==> config.mk <==
export PLATFORM = ihp-sg13g2
export DESIGN_NAME = fifo_stream_reader
export DESIGN_NICKNAME = d
export VERILOG_FILES = /design/src/rtl/fifo_stream_reader.sv
export SDC_FILE = /design/constraint.sdc
export NUM_CORES = 1
export LEC_CHECK = 0
export BUFFER_PORTS_ARGS = -buffer_cell sg13g2_buf_2
export CAP_MARGIN = 10
export CORE_MARGIN = 30
export CORE_UTILIZATION = 45
export DETAILED_ROUTE_END_ITERATION = 7
export GPL_TIMING_DRIVEN = 0
export PLACE_DENSITY = 0.68
export SKIP_LAST_GASP = 1
export SYNTH_ARGS = -nofsm -noshare
export SYNTH_HDL_FRONTEND = slang
export SYNTH_SLANG_ARGS = --single-unit
==> constraint.sdc <==
create_clock -name i_clk -period 1.47 [get_ports i_clk]
set_input_delay 0 -clock i_clk [delete_from_list [all_inputs] [get_ports i_clk]]
set_output_delay 0 -clock i_clk [all_outputs]
set_load 0.02 [all_outputs]
==> src/rtl/fifo_stream_reader.sv <==
// fifo_stream_reader: drains a FIFO pop interface into a valid/ready stream through a 2-entry buffer.
// Optional macro FIFO_READER_STATS_EN adds o_starve_cycles (saturating count of cycles ready but not valid).
module fifo_stream_reader #(
    parameter int WORD_LENGTH  = 8,
    parameter int READ_LATENCY = 0,
    parameter int COUNT_WIDTH  = 16
) (
    input  logic                   i_clk,
    input  logic                   i_reset,
    input  logic [WORD_LENGTH-1:0] i_fifo_data,
    input  logic                   i_fifo_empty,
    output logic                   o_fifo_read_en,
    output logic [WORD_LENGTH-1:0] o_data,
    output logic                   o_valid,
    input  logic                   i_ready,
    input  logic                   i_flush,
    output logic [COUNT_WIDTH-1:0] o_count
`ifdef FIFO_READER_STATS_EN
    ,
    output logic [COUNT_WIDTH-1:0] o_starve_cycles
`endif
);
    typedef enum logic [1:0] {EMPTY = 2'd0, ONE = 2'd1, TWO = 2'd2} occ_t;
    occ_t state, state_n;
    logic inflight, pop_out, capture;
    logic [1:0] load, after;
    logic [WORD_LENGTH-1:0] head, tail, head_n, tail_n;
    // occupancy register
    always_ff @(posedge i_clk) begin
        if (i_reset) state <= EMPTY;
        else state <= state_n;
    end
    // occupancy after this edge's transfer and capture; flush empties the buffer
    always_comb begin
        state_n = i_flush ? EMPTY : occ_t'(2'(state) - 2'(pop_out) + 2'(capture));
    end
    // stream outputs, credit-checked pop request, and buffer write steering
    always_comb begin
        o_valid        = state != EMPTY;
        o_data         = head;
        pop_out        = o_valid && i_ready;
        load           = 2'(state) + 2'(inflight) - 2'(pop_out);
        o_fifo_read_en = !i_reset && !i_flush && !i_fifo_empty && load < 2'd2;
        capture        = (READ_LATENCY == 1) ? inflight : o_fifo_read_en;
        after          = 2'(state) - 2'(pop_out);
        head_n         = (capture && after == 2'd0) ? i_fifo_data : pop_out ? tail : head;
        tail_n         = (capture && after == 2'd1) ? i_fifo_data : tail;
    end
    // buffer entries and the one-deep in-flight marker for registered-read FIFOs
    always_ff @(posedge i_clk) begin
        if (i_reset) begin
            head     <= '0;
            tail     <= '0;
            inflight <= 1'b0;
        end else begin
            inflight <= (READ_LATENCY == 1) && o_fifo_read_en;
            if (!i_flush) begin
                head <= head_n;
                tail <= tail_n;
            end
        end
    end
    // delivered-word counter; a transfer coinciding with flush is not counted
    always_ff @(posedge i_clk) begin
        if (i_reset) o_count <= '0;
        else if (pop_out && !i_flush) o_count <= o_count + 1'b1;
    end
`ifdef FIFO_READER_STATS_EN
    // saturating count of cycles the consumer waited on an empty buffer
    always_ff @(posedge i_clk) begin
        if (i_reset || i_flush) o_starve_cycles <= '0;
        else if (i_ready && !o_valid && !(&o_starve_cycles)) o_starve_cycles <= o_starve_cycles + 1'b1;
    end
`endif
endmodule

==> results of run 1 <==
==> worst paths after layout <==
check	cells after the start	to	slack, ps	startpoint
max	10	o_fifo_read_en	60	i_flush
min	3	state[0]$_SDFF_PP0_	30	i_ready
max reg2reg	6	o_data[3]$_SDFFE_PP0P_	130	state[0]$_SDFF_PP0_
min reg2reg	2	tail[7]$_SDFFE_PP0P_	310	tail[7]$_SDFFE_PP0P_
==> cell type report <==
type	count	area (sq um)
Tie cell	34	247
Buffer	13	109
Clock buffer	9	131
Inverter	8	49.0
Timing Repair Buffer	60	606
Fill cell	401	2780
Sequential cell	34	1670
Multi-Input combinational cell	142	1450
Clock inverter	6	32.7
==> registers in the layout, summed over array words and instances (netlist names) <==
register and flops:
o_count 16, o_data 8, tail 8, state 2
==> per-stage QoR <==
stage          power (mW)  setup TNS, ps  setup WS [ps]  std cells
6_report             1.87              0           61.0        306
5_1_grt              1.94          -17.8          -17.8        306
4_1_cts              1.88              0           23.7        305
3_5_place_dp         1.40              0           68.4        279
3_3_place_gp         1.39              0            232        269
2_1_floorplan        1.35              0            356        231
==> cell usage after synthesis <==
| library cell | number |
|---|---|
| tiehi | 1 |
| nor3_1 | 11 |
| and3_1 | 10 |
| buf_2 | 4 |
| nand2_1 | 5 |
| nand3_1 | 14 |
| and2_1 | 2 |
| xnor2_1 | 2 |
| or4_1 | 2 |
| xor2_1 | 4 |
| o21ai_1 | 16 |
| a21oi_1 | 19 |
| mux2_1 | 3 |
| nor4_1 | 1 |
| or2_1 | 3 |
| or3_1 | 4 |
| buf_4 | 1 |
| nor2b_2 | 1 |
| dfrbpq_1 | 34 |
| buf_1 | 8 |
| nor2_1 | 18 |
| inv_1 | 7 |
| nor2b_1 | 5 |
| a21o_1 | 3 |
| a221oi_1 | 8 |
| and4_1 | 2 |
| nand2b_1 | 3 |
| inv_2 | 1 |
| nand4_1 | 6 |
==> power groups by stage <==
stage / logic, mW / registers (mW) / clock network (mW)
floorplan: 0.0588 / 1.29 / 0
global placement: 0.106 / 1.29 / 0
global route: 0.145 / 1.27 / 0.524
CTS: 0.131 / 1.27 / 0.481
finish: 0.132 / 1.27 / 0.467
detailed placement: 0.113 / 1.29 / 0
==> routing by layer <==
| metal | share of wire | track usage | vias up |
|---|---|---|---|
| Metal5 | 0 | 0 | - |
| Metal4 | 0.014 | 0 | 0 |
| Metal3 | 0.41 | 0.0675 | 28 |
| Metal2 | 0.58 | 0.129 | 768 |
| Metal1 | - | - | 914 |
==> logic make-up (layout without fill, tap and decap cells) <==
| group | count (synthesis) | in the layout | synth area share |
|---|---|---|---|
| flip-flops | 34 | 34 | 0.508 |
| multiplexers | 3 | 3 | 0.0166 |
| buffers and inverters | 21 | 96 | 0.0471 |
| AND/OR/NAND/NOR | 87 | 87 | 0.255 |
| XOR/XNOR | 6 | 6 | 0.0266 |
| AO/OA/AOI/OAI | 46 | 46 | 0.144 |
| other | 1 | 34 | 0.00221 |
==> timing repair <==
| item | in CTS | in global routing |
|---|---|---|
| hold endpoints to repair | 19 | 0 |
| endpoints found under the setup margin | 1 | 4 |
| setup buffers | 0 | 1 |
| gates resized for setup | 1 | 1 |
| pin swaps | 0 | 0 |
| hold buffers | 11 | 0 |
==> worst max-delay path: stages <==
cell,delay [ps]
dlygate4sd3_1,360
buf_2,100
or3_1,160
a21o_1,110
buf_2,80
buf_1,170
inv_4,90
buf_2,100
buf_2,130
buf_2,130
==> results.md, run 1 <==
- NetSw: roughly 0.31 mW
- Final Slew Violations: 0
- Num ports: 39
- Arrival time worst endpoint: approximately 1400 ps
- Root buffer cell: buf_4
- H-tree Lvls: 3
- Die span in y: 145 microns
- Placed Area: approximately 0.0039 sq mm
- Clock transition at path regs: around 40 ps
- Transition time at the pin with the least slew margin: 308 ps
- Commonest non-fill, non-tap cell in the layout: buf_2
- Core area: 0.00707 sq mm
- Max-slew headroom: 0.877
- Most frequent cells in the layout: buf_2 (43), dfrbpq_1 (34), tiehi (34)
- Status: finished, final reports clean
- Leakage: roughly 190 nW
- Int Pwr: about 1.6 mW
- DRT Metal2 WL: 4140 microns
- Comb pwr share: 0.070
- Number of CTS-inserted buffers: 9
- Setup crit start kind: input pin
- WL per Instance: between 20 and 25 microns
- Layout Area Growth over Synthesis: 30.9%
- Worst Path Required: ~1500 ps
- Design Area, Final: between 0.004 and 0.005 sq mm
- TritonCTS clock tree: done
- Number of max-fanout violations in the final report: 0
- Post-Route WL: approximately 7000 microns
- Top-area cell type share of the netlist area: 0.508
- Metal4 WL: 98 microns
- Distinct cell type count after synthesis: 29
- Grt total ovfl: 0
- Mapped Cells: between 150 and 200
- Endpoints failing setup: 0
- Pwr dens: 436 mW/mm^2
- Routed wl Metal3: 2930 microns
- Sequential area share after synthesis: 0.508
- First-pass GRT wire length: about 11000 microns
- CP Capture Type: output port
- N_taps: 0
- Syn Std Cell Area: 0.00328 sq mm
- Die area: 0.0211 sq mm
- Initial Util: 0.464
- Final worst path period share: 0.958
- Via Count: roughly 1700
- Mapped Avg Cell Area: between 15 and 20 sq um
- Largest net degree at the start of global routing: 9
- Max FO, Critical Path: 8
- Placer Congestion: 0.480
- CTS Buffer Depth: 2
- Layout Utilization: 0.607
- Fin nets: roughly 320
- Share of cells above drive strength 1: 0.180
- Die Span X: approximately 150 microns
- Hold Slack: approximately 34 ps
- Diode count: 0
- RSZ-0062 raised after global routing: true
- Number of global-route vias before repair: about 1700
- Post-synthesis sequential element count: 34
- Hold Vio Cnt, Final: 0
- Layout Skew: between 3 and 4 ps
- Max cap viols: 0
- Drt drc: 0
- Ranking of synthesized cells by area: dfrbpq_1 (51%), a21oi_1 (5.3%), o21ai_1 (4.4%), nor2_1 (4.0%), and3_1 (3.9%)
- Fin crit period: 1410 ps
- Max Freq: roughly 710 MHz
- Crit Path Category: in -> out
- Clk sinks: 34
- Yosys top cell by area: dfrbpq_1
- Clock Latency Late Sink: approximately 230 ps
- Input/output buffers: 38
- Number of vias per cell: roughly 5.6
- Sequential fraction of design power: 0.680
- Global-route usage over all layers: 0.0473
- Hold Path Class: in -> reg
- Worst vdd ir: between 4 and 5 mV
- Antenna violations before repair: 0
- YS warnings: 1
- Initial DRC Count: between 100 and 150
- Clk pwr share: 0.250
- Dpl hpwl: 5340 microns
- Post-DRT Antenna Nets: 0
- Row count: 22
- Router iterations before antenna repair: 4
- Switching power as a share of total power: 0.167
No activity file was read; power rests on OpenSTA's default activity.
==> run 2: changes to the inputs <==
--- a/config.mk
+++ b/config.mk
@@ -7,11 +7,9 @@
 export LEC_CHECK = 0
 export BUFFER_PORTS_ARGS = -buffer_cell sg13g2_buf_2
 export CAP_MARGIN = 10
-export CORE_MARGIN = 30
-export CORE_UTILIZATION = 45
+export CORE_UTILIZATION = 40
 export DETAILED_ROUTE_END_ITERATION = 7
 export GPL_TIMING_DRIVEN = 0
-export PLACE_DENSITY = 0.68
 export SKIP_LAST_GASP = 1
 export SYNTH_ARGS = -nofsm -noshare
 export SYNTH_HDL_FRONTEND = slang
==> results.md, run 2 (same netlist as run 1, synthesis figures left out) <==
- Initial DRC Count: 114 (was 143)
- CP max stage delay: 360 ps (about the same)
- Number of max-fanout violations in the final report: 0 (unchanged)
- Number of global-route vias before repair: 1729 (was 1726)
- N_taps: 0 (unchanged)
- TritonCTS clock tree: done (unchanged)
- Clk pwr share: 0.251 (was 0.250)
- Most frequent cells in the layout: buf_2 (44), dfrbpq_1 (34), tiehi (34) (was buf_2 (43), dfrbpq_1 (34), tiehi (34))
- Final worst path period share: 0.960 (was 0.958)
- Max-slew headroom: 0.883 (was 0.877)
- Clk sinks: 34 (unchanged)
- Crit path max-delay cell type: dlygate4sd3_1 (unchanged)
- RSZ-0062 raised after global routing: true (unchanged)
- First-pass GRT wire length: 10800 microns (was 11100 microns)
- Input/output buffers: 38 (unchanged)
- Post-Route WL: 6730 microns (was 7170 microns)
- Crit Path Category: in -> out (unchanged)
- Pwr dens: 436 mW/mm^2 (about the same)
- Clock transition at path regs: 40 ps (about the same)
- Via Count: 1658 (was 1710)
- Grt total ovfl: 0 (unchanged)
- Final Slew Violations: 0 (unchanged)
- Most frequent CP cell: buf_2 (unchanged)
- Num ports: 39 (unchanged)
- Number of vias per cell: 5.40 (was 5.59)
- CP Capture Type: output port (unchanged)
- Worst vdd ir: 3.40 mV (was 4.08 mV)
- Layout Area Growth over Synthesis: 31.2% (was 30.9%)
- H-tree Lvls: 3 (unchanged)
- Core area: 0.00785 sq mm (was 0.00707 sq mm)
- Comb pwr share: 0.071 (was 0.070)
- Max FFs per register: 16 (unchanged)
- Setup crit start kind: input pin (unchanged)
- Drt drc: 0 (unchanged)
- Fin crit period: 1410 ps (about the same)
- Die Span X: 126 microns (was 145 microns)
- Switching power as a share of total power: 0.168 (was 0.167)
- Layout Utilization: 0.548 (was 0.607)
- Status: finished, final reports clean (unchanged)
- Die span in y: 126 microns (was 145 microns)
- Final Non-Filler Cells: 307 (was 306)
- Crit Reg-Reg Startpoint: state[0]$_SDFF_PP0_ (unchanged)
- Hold Path Class: in -> reg (unchanged)
- Largest net degree at the start of global routing: 9 (unchanged)
- Leakage: 242 nW (was 190 nW)
- Row count: 23 (was 22)
- Placed Area: 0.00393 sq mm (unchanged)
- Diode count: 0 (unchanged)
- WL per Instance: 21.9 microns (was 23.4 microns)
- Placer Congestion: 0.484 (was 0.480)
- Die area: 0.0158 sq mm (was 0.0211 sq mm)
- Dpl hpwl: 4950 microns (was 5340 microns)
- Worst reg2reg path depth: 9 (was 6)
- Share of cells above drive strength 1: 0.186 (was 0.180)
- CTS Buffer Depth: 2 (unchanged)
- Max FO, Critical Path: 8 (unchanged)
- Sequential fraction of design power: 0.679 (was 0.680)
- Largest Register: o_count (unchanged)
- Commonest non-fill, non-tap cell in the layout: buf_2 (unchanged)
- Layout Skew: 3.07 ps (was 3.39 ps)
- Router iterations before antenna repair: 4 (unchanged)
- Post-Place Cells: 279 (unchanged)
- Endpoints failing setup: 0 (unchanged)
- Worst path cell trace: dlygate4sd3_1, buf_2, or3_1, a21o_1, buf_2, buf_2, inv_2, buf_2, buf_2, buf_2 (was dlygate4sd3_1, buf_2, or3_1, a21o_1, buf_2, buf_1, inv_4, buf_2, buf_2, buf_2)
- Clock Latency Late Sink: 230 ps (about the same)
- Initial Util: 0.418 (was 0.464)
- Number of CTS-inserted buffers: 9 (unchanged)
- Hold Vio Cnt, Final: 0 (unchanged)
- Hold EP: state[1]$_SDFF_PP0_ (was state[0]$_SDFF_PP0_)
- Arrival time worst endpoint: 1410 ps (about the same)
- Int Pwr: 1.56 mW (about the same)
- Root buffer cell: buf_4 (unchanged)
- Design Area, Final: 0.00430 sq mm (was 0.00429 sq mm)
- Post-DRT Antenna Nets: 0 (unchanged)
- Worst Hold Path Cells: 4 (was 3)
- Max cap viols: 0 (unchanged)
- Hold Slack: 82.3 ps (was 34.5 ps)
- Worst Path Required: 1470 ps (about the same)
- FF-to-FF End: o_data[4]$_SDFFE_PP0P_ (was o_data[3]$_SDFFE_PP0P_)
- Total power: 1.87 mW (about the same)
- Antenna violations before repair: 0 (unchanged)
- Max Freq: 709 MHz (was 710 MHz)
- Global-route usage over all layers: 0.0636 (was 0.0473)
- Worst Hold Launch: i_fifo_empty (was i_ready)
- Register-to-register setup slack: 110 ps (was 130 ps)
- Fin nets: 316 (was 315)
- Transition time at the pin with the least slew margin: 293 ps (was 308 ps)
- NetSw: 0.315 mW (was 0.313 mW)
-- run 2: cell types whose count changed in the layout (fill, tap and decap cells not counted) --
cell and change:
a21oi_1 -1, a21oi_2 +1, buf_2 +1, inv_2 +1
inv_4 -1
-- run 2: final cells by class --
class | count | area, sq um
clock inverters | 6 | 32.7
clock buffers | 9 | 131
repair buffers | 61 | 615
flip-flops and latches | 34 | 1670
fillers | 447 | 3550
inverters | 8 | 45.4
multi-input cells | 142 | 1460
plain buffers | 13 | 109
tie cells | 34 | 247
-- run 2: metrics by stage --
step                TNS (ps)  setup slack, ps
detailed placement         0             46.0
CTS                        0             9.98
floorplan                  0              356
global route           -11.4            -11.4
finish                     0             58.8
global placement           0              223
-- run 2: worst max-delay path, delay by kind of cell --
| kind | cells | cell delay (ps) |
|---|---|---|
| buffers and inverters | 8 | 1140 |
| AND/OR/NAND/NOR | 1 | 160 |
| AO/OA/AOI/OAI | 1 | 110 |
-- run 2: power groups by stage --
stage          clock [mW]  combinational [mW]  sequential [mW]
3_5_place_dp            0               0.112             1.29
2_1_floorplan           0              0.0588             1.29
3_3_place_gp            0               0.105             1.29
4_1_cts             0.489               0.131             1.27
6_report            0.470               0.133             1.27
5_1_grt             0.539               0.146             1.27
-- run 2: worst max path at each step --
stage | startpoint | to | depth (start not counted)
6_report | i_reset | o_fifo_read_en | 10
4_1_cts | i_reset | o_fifo_read_en | 10
3_3_place_gp | state[1]$_SDFF_PP0_ | o_count[15]$_SDFFE_PP0P_ | 5
3_5_place_dp | state[0]$_SDFF_PP0_ | o_data[4]$_SDFFE_PP0P_ | 9
2_1_floorplan | o_count[2]$_SDFFE_PP0P_ | o_count[9]$_SDFFE_PP0P_ | 5
5_1_grt | state[0]$_SDFF_PP0_ | o_fifo_read_en | 8
-- run 2: what timing repair did --
action                                 in CTS  in global routing
hold buffers                               11                  0
resized for setup                           1                  2
setup buffers                               0                  2
setup endpoints to repair                   1                 12
endpoints found under the hold margin      19                  0
-- run 2: metal layers --
metal	GRT usage	up-vias	wire length, microns
Metal5	0	-	0
Metal4	0.00151	0	165
Metal3	0.0962	28	2910
Metal2	0.165	712	3650
Metal1	-	918	-
